File: src/rtl/des_pkg.sv
// Shared opcode, ack and state definitions for the DES command controller.
package des_pkg;

  localparam logic [7:0] OP_SET_KEY    = 8'h00;
  localparam logic [7:0] OP_ENC        = 8'h02;
  localparam logic [7:0] OP_DEC        = 8'h03;
  localparam logic [7:0] ACK_KEY_OK    = 8'h00;
  localparam logic [7:0] ACK_ERR_DEF   = 8'hEE;
  localparam logic [7:0] ACK_NOKEY_DEF = 8'hEF;

  typedef enum logic [2:0] {
    ST_IDLE     = 3'd0,
    ST_COLLECT  = 3'd1,
    ST_EXEC     = 3'd2,
    ST_WAIT_DES = 3'd3,
    ST_TX_ACK   = 3'd4,
    ST_TX_DATA  = 3'd5
  } state_e;

  function automatic logic is_valid_op(input logic [7:0] op);
    return (op == OP_SET_KEY) || (op == OP_ENC) || (op == OP_DEC);
  endfunction

endpackage

File: src/rtl/des_tx_seq.sv
// Byte-send sequencer: waits for UART ready, pulses start, waits for done,
// repeating for i_Count bytes; o_Idx selects which byte the parent supplies.
module des_tx_seq
  import des_pkg::*;
(
  input  logic       Clk,
  input  logic       Rst,
  input  logic       i_Go,
  input  logic [3:0] i_Count,
  input  logic [7:0] i_Byte,
  input  logic       i_TxReady,
  input  logic       i_TxDone,
  output logic       o_TxStart,
  output logic [7:0] o_TxData,
  output logic [3:0] o_Idx,
  output logic       o_Done
);

  typedef enum logic [1:0] {
    SQ_IDLE      = 2'd0,
    SQ_WAIT_RDY  = 2'd1,
    SQ_WAIT_DONE = 2'd2
  } seq_e;

  seq_e       seq_reg;
  logic [3:0] count_reg;

  always_ff @(posedge Clk) begin
    if (Rst) begin
      seq_reg   <= SQ_IDLE;
      count_reg <= 4'd0;
      o_TxStart <= 1'b0;
      o_TxData  <= 8'd0;
      o_Idx     <= 4'd0;
      o_Done    <= 1'b0;
    end else begin
      o_TxStart <= 1'b0;
      o_Done    <= 1'b0;
      case (seq_reg)
        SQ_IDLE: begin
          if (i_Go) begin
            o_Idx     <= 4'd0;
            count_reg <= i_Count;
            seq_reg   <= SQ_WAIT_RDY;
          end
        end
        SQ_WAIT_RDY: begin
          if (i_TxReady) begin
            o_TxStart <= 1'b1;
            o_TxData  <= i_Byte;
            seq_reg   <= SQ_WAIT_DONE;
          end
        end
        SQ_WAIT_DONE: begin
          // Done pulses arriving in any other state are stray and ignored.
          if (i_TxDone) begin
            if (o_Idx == count_reg - 4'd1) begin
              o_Done  <= 1'b1;
              o_Idx   <= 4'd0;
              seq_reg <= SQ_IDLE;
            end else begin
              o_Idx   <= o_Idx + 4'd1;
              seq_reg <= SQ_WAIT_RDY;
            end
          end
        end
        default: seq_reg <= SQ_IDLE;
      endcase
    end
  end

endmodule

File: src/rtl/des_cmd_ctrl.sv
// Host command framer: collects opcode + 8 payload bytes, drives the DES core,
// and returns an ack byte plus 8 result bytes for encrypt/decrypt.
module des_cmd_ctrl
  import des_pkg::*;
#(
  parameter int         TIMEOUT_CYC = 1000000,
  parameter logic [7:0] ACK_ERR     = ACK_ERR_DEF,
  parameter logic [7:0] ACK_NOKEY   = ACK_NOKEY_DEF
) (
  input  logic        Clk,
  input  logic        Rst,
  input  logic        i_RxDone,
  input  logic [7:0]  i_RxData,
  input  logic        i_TxReady,
  input  logic        i_TxDone,
  output logic        o_TxStart,
  output logic [7:0]  o_TxData,
  output logic        o_KeyLoad,
  output logic        o_DesStart,
  output logic        o_DesDec,
  output logic [63:0] o_Block,
  input  logic        i_DesDone,
  input  logic [63:0] i_DesOut,
  output logic [7:0]  o_LED
);

  localparam int TMO_W = $clog2(TIMEOUT_CYC + 1);
  localparam logic [TMO_W-1:0] TMO_LAST = TMO_W'(TIMEOUT_CYC - 1);

  state_e           state_reg;
  logic [7:0]       opcode_reg;
  logic [2:0]       byte_cnt_reg;
  logic [TMO_W-1:0] tmo_cnt_reg;
  logic [7:0]       ack_reg;
  logic [63:0]      result_reg;
  logic             has_result_reg;
  logic             key_valid_reg;
  logic             err_sticky_reg;
  logic             tx_go_reg;

  logic [3:0]       tx_idx;
  logic             tx_done;
  logic [7:0]       tx_byte;

  // Index 0 is the ack byte, 1..8 walk the result from its top byte down.
  always_comb begin
    tx_byte = ack_reg;
    for (int i = 1; i <= 8; i++) begin
      if (tx_idx == 4'(i)) tx_byte = result_reg[(8-i)*8 +: 8];
    end
  end

  des_tx_seq u_tx_seq (
    .Clk       (Clk),
    .Rst       (Rst),
    .i_Go      (tx_go_reg),
    .i_Count   (has_result_reg ? 4'd9 : 4'd1),
    .i_Byte    (tx_byte),
    .i_TxReady (i_TxReady),
    .i_TxDone  (i_TxDone),
    .o_TxStart (o_TxStart),
    .o_TxData  (o_TxData),
    .o_Idx     (tx_idx),
    .o_Done    (tx_done)
  );

  always_ff @(posedge Clk) begin
    if (Rst) begin
      state_reg      <= ST_IDLE;
      opcode_reg     <= 8'd0;
      byte_cnt_reg   <= 3'd0;
      tmo_cnt_reg    <= '0;
      ack_reg        <= 8'd0;
      result_reg     <= 64'd0;
      has_result_reg <= 1'b0;
      key_valid_reg  <= 1'b0;
      err_sticky_reg <= 1'b0;
      tx_go_reg      <= 1'b0;
      o_KeyLoad      <= 1'b0;
      o_DesStart     <= 1'b0;
      o_DesDec       <= 1'b0;
      o_Block        <= 64'd0;
    end else begin
      o_KeyLoad  <= 1'b0;
      o_DesStart <= 1'b0;
      tx_go_reg  <= 1'b0;
      case (state_reg)
        ST_IDLE: begin
          if (i_RxDone) begin
            if (is_valid_op(i_RxData)) begin
              opcode_reg   <= i_RxData;
              o_Block      <= 64'd0;
              byte_cnt_reg <= 3'd0;
              tmo_cnt_reg  <= '0;
              state_reg    <= ST_COLLECT;
            end else begin
              ack_reg        <= ACK_ERR;
              err_sticky_reg <= 1'b1;
              has_result_reg <= 1'b0;
              tx_go_reg      <= 1'b1;
              state_reg      <= ST_TX_ACK;
            end
          end
        end
        ST_COLLECT: begin
          // A byte landing on the terminal count still wins.
          if (i_RxDone) begin
            o_Block      <= {o_Block[55:0], i_RxData};
            byte_cnt_reg <= byte_cnt_reg + 3'd1;
            tmo_cnt_reg  <= '0;
            if (byte_cnt_reg == 3'd7) state_reg <= ST_EXEC;
          end else if (tmo_cnt_reg == TMO_LAST) begin
            o_Block        <= 64'd0;
            ack_reg        <= ACK_ERR;
            err_sticky_reg <= 1'b1;
            has_result_reg <= 1'b0;
            tx_go_reg      <= 1'b1;
            state_reg      <= ST_TX_ACK;
          end else begin
            tmo_cnt_reg <= tmo_cnt_reg + 1'b1;
          end
        end
        ST_EXEC: begin
          if (opcode_reg == OP_SET_KEY) begin
            o_KeyLoad      <= 1'b1;
            key_valid_reg  <= 1'b1;
            ack_reg        <= ACK_KEY_OK;
            has_result_reg <= 1'b0;
            tx_go_reg      <= 1'b1;
            state_reg      <= ST_TX_ACK;
          end else if (!key_valid_reg) begin
            ack_reg        <= ACK_NOKEY;
            err_sticky_reg <= 1'b1;
            has_result_reg <= 1'b0;
            tx_go_reg      <= 1'b1;
            state_reg      <= ST_TX_ACK;
          end else begin
            o_DesStart <= 1'b1;
            o_DesDec   <= opcode_reg[0];
            state_reg  <= ST_WAIT_DES;
          end
        end
        ST_WAIT_DES: begin
          if (i_DesDone) begin
            result_reg     <= i_DesOut;
            ack_reg        <= opcode_reg;
            has_result_reg <= 1'b1;
            tx_go_reg      <= 1'b1;
            state_reg      <= ST_TX_ACK;
          end
        end
        ST_TX_ACK: begin
          if (tx_done)            state_reg <= ST_IDLE;
          else if (tx_idx != 4'd0) state_reg <= ST_TX_DATA;
        end
        ST_TX_DATA: begin
          if (tx_done) state_reg <= ST_IDLE;
        end
        default: state_reg <= ST_IDLE;
      endcase
    end
  end

  assign o_LED = {key_valid_reg, err_sticky_reg, 3'b000, state_reg};

endmodule

File: config.mk
export PLATFORM = asap7
export DESIGN_NAME = des_cmd_ctrl
export DESIGN_NICKNAME = d
export VERILOG_FILES = /design/src/rtl/des_pkg.sv /design/src/rtl/des_tx_seq.sv /design/src/rtl/des_cmd_ctrl.sv
export SDC_FILE = /design/constraint.sdc
export NUM_CORES = 1
export LEC_CHECK = 0
export BUFFER_PORTS_ARGS = -buffer_cell BUFx2_ASAP7_75t_R
export CORE_MARGIN = 1.2
export CORE_UTILIZATION = 62
export CORNER = TC
export CTS_CLUSTER_SIZE = 8
export DETAILED_ROUTE_END_ITERATION = 10
export PLACE_DENSITY_LB_ADDON = 0.25
export SETUP_SLACK_MARGIN = 40.0
export SLEW_MARGIN = 40
export SYNTH_ARGS = -nofsm -noshare
export SYNTH_HDL_FRONTEND = slang
export SYNTH_SLANG_ARGS = --single-unit
File: constraint.sdc
# times in ps, capacitances in fF
create_clock -name Clk -period 720 [get_ports Clk]
set_input_delay 72 -clock Clk [delete_from_list [all_inputs] [get_ports Clk]]
set_output_delay 72 -clock Clk [all_outputs]
set_load 5 [all_outputs]
==> flow_summary.json, run 1 <==
{
  "hold_path_class": "in2reg",
  "hpwl_mm": 1.83,
  "skew_ps": 9.16,
  "grt_first_pass_wirelength_mm": 3.99,
  "start_util_pct": 63.3,
  "slowest_stage": "OR5x1",
  "io_pins": 162,
  "drt_iter0_drc": 240,
  "rsz0062_at_grt": "no",
  "netlist_area_sq_um": 131,
  "cp-start-kind": "register",
  "place_area_sq_um": 142,
  "final_common_cell": "DFFHQNx1",
  "crit_path_max_fanout": 6,
  "grt_pass1_vias": 8187,
  "ys.warnings.count": 1,
  "crit_type": "reg2reg",
  "syn2layout_area_growth_pct": 14.9,
  "grt_max_degree": 102,
  "firstDrtPassIters": 4,
  "slowest_delay_ps": 73,
  "slew_viol_final": 0,
  "p_per_area_nw_per_um2": 5610,
  "crit_path_frequent_cell": "OR5x1",
  "worst_pin_slew_ps": 181,
  "avgRoutedWirePerCell_um": 2.10,
  "fmax_ghz": 2.58,
  "drc": 0,
  "viasPerCell": 7.45,
  "p_leak_nw": 149,
  "clk-insertion-delay-late_ps": 89,
  "period_needed_ps": 388,
  "period_share_pct": 53.8,
  "antenna_cells": 0,
  "hold_violations": 0,
  "async_flop_share_pct": 0,
  "yosysSeqAreaShare_pct": 43.4,
  "drt_wl_total_mm": 2.55,
  "whs_path_depth": 2,
  "layout_common_cells": "DFFHQNx1, BUFx2, INVx1",
  "dp_slack_ps": 303,
  "die_w_um": 16.9,
  "synth_cells": 976,
  "r2r_cells": 6,
  "portBuffers": 158,
  "critPathBufInv": 0,
  "setup.worst_path.end_class": "register",
  "nNetsFinal": 1171,
  "clock-sinks": 195,
  "cts_tree": "built",
  "syn_avg_cell_area_sq_um": 0.134,
  "crit_arrival_ps": 460,
  "crit_chain": "OR5x1 > OR4x1 > OR5x1 > OR5x1 > XOR2x2 > AND2x4",
  "vias": 9032,
  "p_switching_uw": 285,
  "r2r_slack_ps": 332,
  "cts.path.max_buffers": 2,
  "root_buffer": "BUFx4",
  "numCtsBuffers": 17,
  "holdBufCountCts": 0,
  "gr-total-overflow": 0,
  "ctsResizeCount": 0,
  "setup_viol": 0,
  "design_area_sq_um": 151,
  "ir_worst_vdd_uv": 2620,
  "synth_ff_type": "DFFHQNx1",
  "max_slew_margin_pct": 43.5,
  "tns_ps": 0,
  "hold_end": "u_tx_seq.o_Done$_SDFF_PP0_",
  "globalplace.congestion": 0.565,
  "crit_required_ps": 793,
  "setup_ws_ps": 332,
  "rr_endpoint": "tmo_cnt_reg[17]$_SDFFE_PP0P_",
  "clk_pin_slew_ps": 19,
  "antenna_left": 0,
  "drive_above_1_share_pct": 40.1,
  "row_count": 53,
  "die_area_sq_um": 287,
  "pwr-share-clk_pct": 31.8,
  "switching_share_pct": 33.7,
  "status": "completed",
  "grt_util_all_layers_pct": 10.6,
  "ys_types": 33,
  "die_y_um": 16.9,
  "seq_power_share_pct": 45.3,
  "pwr-share-comb_pct": 23.0,
  "ys_seq_elements": 195,
  "r2r-start": "tmo_cnt_reg[3]$_SDFFE_PP0P_",
  "core-area_sq_um": 207,
  "power.internal_uw": 560,
  "post-cts-setup-buffer-count": 0,
  "cap_violations": 0,
  "h-tree-depth": 4,
  "holdCritStartpoint": "i_TxDone",
  "crit_family": "simple AND/OR/NAND/NOR gates"
}
cells in the mapped netlist, types with 13 or more instances:
library cell	n	share of area (%)
AND3x1	18	1.2
AND2x2	79	5.3
OR3x1	25	1.7
OAI21x1	13	1.2
INVx1	109	3.6
OA211x2	83	7.4
OR2x2	19	1.3
BUFx2	69	3.8
NOR2x1	28	1.9
AO21x1	46	3.1
DFFHQNx1	195	43
AOI21x1	14	1.2
NAND2x1	103	6.9
OAI22x1	57	6.3
OA21x2	25	1.9
OA22x2	25	2.8
cell families (layout without fill, tap and decap cells):
kind of cell | after synthesis | in the layout | synth area share (%)
AO/OA/AOI/OAI | 286 | 286 | 27.0
XOR/XNOR | 6 | 6 | 0.734
buffers and inverters | 181 | 309 | 7.67
flip-flops | 195 | 195 | 43.4
other | 1 | 3 | 0.0334
AND/OR/NAND/NOR | 307 | 307 | 21.2
power groups by stage:
| stage | Clock (mW) | Combinational (mW) | Sequential, mW |
|---|---|---|---|
| 2_1_floorplan | 0 | 0.172 | 0.384 |
| 3_3_place_gp | 0 | 0.183 | 0.395 |
| 3_5_place_dp | 0 | 0.185 | 0.395 |
| 5_1_grt | 0.278 | 0.203 | 0.383 |
| 4_1_cts | 0.269 | 0.185 | 0.382 |
| 6_report | 0.268 | 0.194 | 0.382 |
per-stage QoR:
step                      utilization (%)  hold slack, ps  total power [mW]  instances
after floorplan                         -            56.6             0.556        978
after global placement               68.1            60.2             0.578       1174
after detailed placement             68.5            59.9             0.580       1176
after CTS                            72.1            7.56             0.837       1208
after global routing                 72.7            6.65             0.864       1212
final                                72.7            10.7             0.844       1212
per-layer routing:
| layer | vias up | global-route usage, % | routed length [um] |
|---|---|---|---|
| M1 | 3592 | - | - |
| M2 | 4802 | 25.8 | 1030 |
| M3 | 530 | 20.2 | 1200 |
| M4 | 108 | 3.26 | 244 |
| M5 | 0 | 2.52 | 84 |
| M6 | 0 | 0 | 0 |
| M7 | - | 0 | 0 |
worst register-to-register path, stage by stage, from the launching register on:
cell	delay [ps]
DFFHQNx1	63
OR5x1	73
OR4x1	58
OR5x1	63
OR5x1	61
XOR2x2	40
AND2x4	18
area by class of cell:
type	instances	area, sq um
multi-input cells	599	64.2
flip-flops and latches	195	56.9
fillers	1047	56.5
repair buffers	168	14.3
inverters	109	4.81
clock inverters	14	3.75
clock buffers	18	3.57
well taps	106	3.09
tie cells	3	0.131
how the worst max path moves through the flow:
stage                     slack [ps]                        start  cells past startpoint                           endpoint
after floorplan                  352  tmo_cnt_reg[3]$_SDFFE_PP0P_                      7       tmo_cnt_reg[17]$_SDFFE_PP0P_
after global placement           289                          Rst                      5  u_tx_seq.o_TxData[5]$_SDFFE_PP0P_
after detailed placement         303                  i_RxData[5]                      8           o_Block[52]$_SDFFE_PP0P_
after CTS                        298  tmo_cnt_reg[3]$_SDFFE_PP0P_                      7            o_Block[5]$_SDFFE_PP0P_
after global routing             323    state_reg[2]$_SDFFE_PP0P_                      7        result_reg[60]$_SDFFE_PP0P_
final                            332  tmo_cnt_reg[3]$_SDFFE_PP0P_                      6       tmo_cnt_reg[17]$_SDFFE_PP0P_
Power figures use the tool's default switching activity.
==> inputs of run 2 (changes only) <==
ABC_AREA = 1   (was not set)
CORE_UTILIZATION = 58   (was 62)
clock period = 370 ps   (was 720 ps; I/O delays follow)
==> run 2 against run 1 <==
Die area rose by 17%; sequential share of layout area fell by 5.6 points; utilization fell by 1.4 points; total power rose by 110%; largest cell class unchanged; clock-buffer cell count rose by 2; non-clock buffer count rose by 161; clock power rose by 100%; critical path depth rose by 5; global-route usage fell by 0.18 points; clock skew fell by 1.2 ps; register-to-register slack got worse by 280 ps; critical path type unchanged.
==> flow_summary.json, run 2 <==
{
  "synth_top_area_cell": "DFFHQNx1",
  "avgRoutedWirePerCell_um": 1.83,
  "synth_compound_area_share_pct": 26.1,
  "ys_types": 32,
  "fillCellCount": 1267,
  "fmax_ghz": 3.13,
  "yosysMostFrequentCell": "NAND2x1",
  "final_common_cell": "BUFx2",
  "grt_util_all_layers_pct": 10.4,
  "synthXorXnorAreaFrac_pct": 0.438,
  "period_share_pct": 86.2,
  "grt_use_m4_pct": 2.36,
  "synthTopCellsByCount": "NAND2x1, DFFHQNx1, INVx1, AOI21x1, OA21x2",
  "r2r-start": "tmo_cnt_reg[0]$_SDFFE_PP0P_",
  "timing.hold.ws_ps": 3.21,
  "busiest_layer": "M3",
  "crit_type": "reg2reg",
  "gr-total-overflow": 0,
  "ys_seq_elements": 195,
  "slew_viol_final": 0,
  "use_m3_pct": 22.6,
  "crit_arrival_ps": 390,
  "root_buffer": "BUFx4",
  "cp-start-kind": "register",
  "crit_required_ps": 441,
  "clk_pin_slew_ps": 24,
  "synthAdderAreaFrac_pct": 0,
  "layout_common_cells": "BUFx2, NAND2x1, DFFHQNx1",
  "crit_end": "o_Block[5]$_SDFFE_PP0P_",
  "drt_wl_total_mm": 2.88,
  "max_slew_margin_pct": 59.6,
  "period_needed_ps": 319,
  "portBuffers": 158,
  "drive_above_1_share_pct": 37.4,
  "h-tree-depth": 4,
  "synth_cells": 1163,
  "p_leak_nw": 170,
  "power_mw": 1.81,
  "synth_ff_type": "DFFHQNx1",
  "viasPerCell": 6.72,
  "power.internal_mw": 1.17,
  "skew_ps": 7.93,
  "use_m2_pct": 22.6,
  "netlist_area_sq_um": 147,
  "setup.worst_path.end_class": "register",
  "antenna_left": 0,
  "hold_violations": 0,
  "placed_cells": 1392,
  "io_pins": 162,
  "cap_violations": 0,
  "globalplace.congestion": 0.558,
  "core-area_sq_um": 248,
  "p_switching_uw": 645,
  "pwr-share-clk_pct": 29.6,
  "row_count": 58,
  "drt_iter0_drc": 210,
  "yosysSeqAreaShare_pct": 38.8,
  "tns_ps": 0,
  "switching_share_pct": 35.6,
  "syn2layout_area_growth_pct": 20.5,
  "worstSetupStartpoint": "tmo_cnt_reg[0]$_SDFFE_PP0P_",
  "antenna_cells": 0,
  "synth_comb_area_leader": "compound AO/OA/AOI/OAI gates",
  "clock-sinks": 195,
  "async_flop_share_pct": 0,
  "crit_path_max_fanout": 34,
  "syn_avg_cell_area_sq_um": 0.126,
  "hold_path_class": "in2reg",
  "worst_pin_slew_ps": 129,
  "p_per_area_nw_per_um2": 10300,
  "start_util_pct": 59.2,
  "rr_endpoint": "o_Block[5]$_SDFFE_PP0P_",
  "ir_worst_vdd_uv": 4890,
  "grt_pass1_vias": 9896,
  "synthTopCellsByArea": "DFFHQNx1, NAND2x1, AOI21x1",
  "die_y_um": 18.3,
  "seq_power_share_pct": 40.1,
  "die_area_sq_um": 335,
  "drc": 0,
  "rsz0062_at_grt": "yes",
  "pwr-share-comb_pct": 30.3,
  "synth-simple-area-share_pct": 25.1,
  "status": "completed",
  "clk-insertion-delay-late_ps": 89,
  "cts.path.max_buffers": 2,
  "setup_viol": 0,
  "r2r_cells": 11,
  "whs_path_depth": 4,
  "grt_max_degree": 61,
  "numCtsBuffers": 17,
  "netlist.area_leader.share_pct": 38.8,
  "ys.warnings.count": 1,
  "die_w_um": 18.3,
  "nNetsFinal": 1522,
  "firstDrtPassIters": 4,
  "r2r_slack_ps": 51,
  "hpwl_mm": 2.00,
  "grt_first_pass_wirelength_mm": 4.70,
  "cts_tree": "built",
  "vias": 10600,
  "final_cells": 1573
}
-- run 2: power by group through the flow --
| stage | Combinational [mW] | Clock (mW) | Sequential [mW] |
|---|---|---|---|
| after floorplan | 0.486 | 0 | 0.746 |
| after global placement | 0.505 | 0 | 0.753 |
| after detailed placement | 0.509 | 0 | 0.753 |
| after CTS | 0.536 | 0.540 | 0.729 |
| after global routing | 0.573 | 0.558 | 0.730 |
| final | 0.549 | 0.537 | 0.728 |
-- run 2: worst max-delay path, stage by stage, from the launching register on --
cell and delay [ps]:
DFFHQNx1 68, NOR2x2 25, NAND2x2 22, NOR2x2 19, INVx4 13, NOR2x2 14, NAND3x2 19, NAND3x2 20
NAND2x2 23, BUFx16f 34, NAND2x1 17, AOI21x1 16
-- run 2: logic make-up (layout without fill, tap and decap cells) --
group | count (synthesis) | in the layout
buffers and inverters | 238 | 530
flip-flops | 195 | 195
other | 1 | 3
AO/OA/AOI/OAI | 339 | 339
AND/OR/NAND/NOR | 386 | 386
XOR/XNOR | 4 | 4
-- run 2: area by class of cell --
cell class,instances,area [sq um],share of cell area [%]
clock buffers,20,4.32,2.44
clock inverters,12,2.49,1.41
inverters,169,7.80,4.41
multi-input cells,729,75.8,42.9
flip-flops and latches,195,56.9,32.2
well taps,116,3.38,1.91
tie cells,3,0.131,0.0743
repair buffers,329,25.9,14.6
-- run 2: stage by stage --
stage	setup WS (ps)	area (sq um)	utilization [%]
global route	38.7	177	71.3
global placement	48.6	158	63.7
CTS	41.8	176	71.1
detailed placement	40.6	159	64.0
finish	50.9	177	71.3
floorplan	52.1	147	-
-- run 2: how the worst min path moves through the flow --
stage	from	slack, ps	endpoint
floorplan	i_RxData[0]	47	o_Block[0]$_SDFFE_PP0P_
global placement	err_sticky_reg$_SDFFE_PP0P_	55	err_sticky_reg$_SDFFE_PP0P_
detailed placement	err_sticky_reg$_SDFFE_PP0P_	55	err_sticky_reg$_SDFFE_PP0P_
CTS	i_RxData[1]	2	opcode_reg[1]$_SDFFE_PP0P_
global route	i_DesOut[18]	0.1	result_reg[18]$_SDFFE_PP0P_
finish	i_DesOut[14]	3	result_reg[14]$_SDFFE_PP0P_
-- run 2: per-layer routing --
metal  vias to the layer above  routed length, um
M6                           0                  0
M5                           0                 94
M7                           -                  0
M4                         115                162
M1                        4315                  -
M3                         475               1530
M2                        5663               1090
-- run 2: repair_timing --
action | 4_1_cts | 5_1_grt
hold buffers | 146 | 3
endpoints found under the setup margin | 0 | 55
setup buffers | 0 | 0
hold endpoints to repair | 82 | 3
gates resized for setup | 0 | 10
==> inputs of run 3 (changes only) <==
CORE_MARGIN = not set   (was 1.2)
CORE_UTILIZATION = 53   (was 58)
clock period = 290 ps   (was 370 ps; I/O delays follow)
==> run 3 against run 2 <==
The run now ends with setup timing unresolved; critical endpoint is now tmo_cnt_reg[14]$_SDFFE_PP0P_; clock power is 29% higher; critical path type unchanged; sequential power is 28% higher; total power rose by 45%; via count rose by 10%; largest cell class unchanged.
==> flow_summary.json, run 3 (synthesized netlist as in run 2, its figures left out) <==
{
  "status": "finished with violations",
  "violations": "setup timing",
  "setup.worst_path.end_class": "register",
  "core-area_sq_um": 273,
  "layout_common_cells": "BUFx2, DFFHQNx1, INVx1",
  "clk-insertion-delay-late_ps": 88,
  "globalplace.congestion": 0.561,
  "antenna_cells": 0,
  "p_switching_uw": 975,
  "die_y_um": 18.6,
  "slowest_stage": "DFFHQNx1",
  "setup_ws_ps": -17.4,
  "final_common_cell": "BUFx2",
  "drive_above_1_share_pct": 50.6,
  "die_area_sq_um": 347,
  "hold_violations": 0,
  "fmax_ghz": 3.25,
  "cts_tree": "built",
  "grt_first_pass_wirelength_mm": 5.25,
  "crit_path_max_fanout": 8,
  "critPathBufInv": 2,
  "setup_viol": 64,
  "worstSetupStartpoint": "tmo_cnt_reg[1]$_SDFFE_PP0P_",
  "hpwl_mm": 2.09,
  "portBuffers": 158,
  "final_cells": 1735,
  "cp-start-kind": "register",
  "max_slew_margin_pct": 64.9,
  "die_w_um": 18.6,
  "cts.path.max_buffers": 2,
  "r2r-start": "tmo_cnt_reg[1]$_SDFFE_PP0P_",
  "p_per_area_nw_per_um2": 13000,
  "slowest_delay_ps": 64,
  "placed_cells": 1442,
  "drt_iter0_drc": 183,
  "crit_end": "tmo_cnt_reg[14]$_SDFFE_PP0P_",
  "pwr-share-clk_pct": 26.4,
  "h-tree-depth": 4,
  "nNetsFinal": 1678,
  "dr_wl_m3_mm": 1.83,
  "rsz0062_at_grt": "yes",
  "drc": 0,
  "gr-total-overflow": 0,
  "power.internal_mw": 1.65,
  "design_area_sq_um": 203,
  "cap_violations": 0,
  "period_needed_ps": 307,
  "seq_power_share_pct": 35.4,
  "slew_viol_final": 0,
  "skew_ps": 7.59,
  "r2r_slack_ps": -17,
  "syn2layout_area_growth_pct": 38.4,
  "crit_family": "simple AND/OR/NAND/NOR gates",
  "ir_worst_vdd_uv": 7160,
  "viasPerCell": 6.72,
  "crit_required_ps": 360,
  "grt_util_all_layers_pct": 11.5,
  "clk_pin_slew_ps": 21,
  "firstDrtPassIters": 4,
  "row_count": 61,
  "r2r_cells": 11,
  "numCtsBuffers": 17,
  "grt_pass1_vias": 11100,
  "period_share_pct": 106,
  "antenna_left": 0,
  "wl_m2_mm": 1.20,
  "root_buffer": "BUFx4",
  "place_area_sq_um": 166,
  "crit_path_frequent_cell": "NOR2x2",
  "worst_pin_slew_ps": 112,
  "tns_ps": -400,
  "hold_path_class": "in2reg",
  "start_util_pct": 53.7,
  "avgRoutedWirePerCell_um": 1.96,
  "fillCellCount": 1181,
  "dp_slack_ps": -4.94,
  "io_pins": 162,
  "crit_arrival_ps": 377,
  "crit_type": "reg2reg",
  "drt_wl_total_mm": 3.40,
  "power_mw": 2.63,
  "clock-sinks": 195,
  "p_leak_nw": 224,
  "vias": 11700,
  "cp.depth": 11,
  "rr_endpoint": "tmo_cnt_reg[14]$_SDFFE_PP0P_",
  "switching_share_pct": 37.1,
  "wl_m4_um": 247,
  "pwr-share-comb_pct": 38.2,
  "crit_chain": "NOR2x2 > NAND2x2 > NOR2x2 > BUFx3 > NAND2x2 > NOR2x2 > NAND3x1 > AOI21x1 > INVx3 > NAND2x1 > AOI21x1",
  "grt_max_degree": 53
}
## run 3: cell types whose count changed in the layout (fill, tap and decap cells not counted), moves of 4 or more
cell	change
AND3x1	-5
AND3x2	+4
BUFx12f	+22
BUFx2	+27
BUFx3	+65
BUFx4f	+4
BUFx6f	+36
INVx1	-6
NAND2x1	-86
NAND2x2	+86
NOR2x1	-13
NOR2x2	+13
## run 3: how the worst min path moves through the flow
stage,from,endpoint,slack (ps),depth (start not counted)
floorplan,i_RxData[0],o_Block[0]$_SDFFE_PP0P_,38,2
global placement,u_tx_seq.count_reg[3]$_SDFFE_PP0P_,u_tx_seq.count_reg[3]$_SDFFE_PP0P_,55,1
detailed placement,err_sticky_reg$_SDFFE_PP0P_,err_sticky_reg$_SDFFE_PP0P_,55,1
CTS,i_RxData[4],o_Block[4]$_SDFFE_PP0P_,0.3,5
global route,i_DesOut[1],result_reg[1]$_SDFFE_PP0P_,0.009,4
finish,i_RxData[1],o_Block[1]$_SDFFE_PP0P_,3,5
## run 3: per-layer routing
layer | GRT usage, % | vias up | part of all wire [%]
M1 | - | 4625 | -
M2 | 24.8 | 6314 | 35
M3 | 25.1 | 588 | 54
M4 | 2.71 | 129 | 7.3
M5 | 2.95 | 0 | 3.4
M6 | 0 | 0 | 0
M7 | 0 | - | 0
## run 3: power groups by stage
stage	sequential [mW]	combinational, mW	clock, mW
floorplan	0.953	0.662	0
finish	0.929	1.01	0.694
CTS	0.929	0.906	0.693
detailed placement	0.964	0.749	0
global placement	0.964	0.748	0
global route	0.931	1.04	0.716
## run 3: final cells by class
cell class	count	area, sq um	area share [%]
tap	122	3.56	1.75
tie	3	0.131	0.0647
inverter	169	8.09	3.99
timing repair inverter	3	0.321	0.158
timing repair buffer	482	44.0	21.7
clock inverter	14	3.91	1.93
multi-input combinational	729	82.1	40.5
clock buffer	18	3.81	1.88
sequential	195	56.9	28.0
## run 3: per-stage QoR
stage / hold slack [ps] / utilization [%]
5_1_grt: 0.00886 / 74.3
3_5_place_dp: 54.9 / 60.7
6_report: 3.39 / 74.3
3_3_place_gp: 55.5 / 60.7
4_1_cts: 0.279 / 71.7
2_1_floorplan: 38.4 / -
## run 3: worst reg2reg max path: cells and delay by family, from the launching register on
kind,cells,stage delay [ps]
buffers and inverters,2,59
DFF,1,64
and+or+nand+nor,7,126
AOI/OAI and AO/OA,2,43
## run 3: timing repair
| action | CTS | global route |
|---|---|---|
| setup buffers | 43 | 18 |
| hold buffers | 166 | 12 |
| pin swaps | 68 | 63 |
| cloned | 15 | 7 |
| resized for setup | 105 | 75 |
| hold endpoints to repair | 92 | 12 |
| setup endpoints to repair | 184 | 187 |
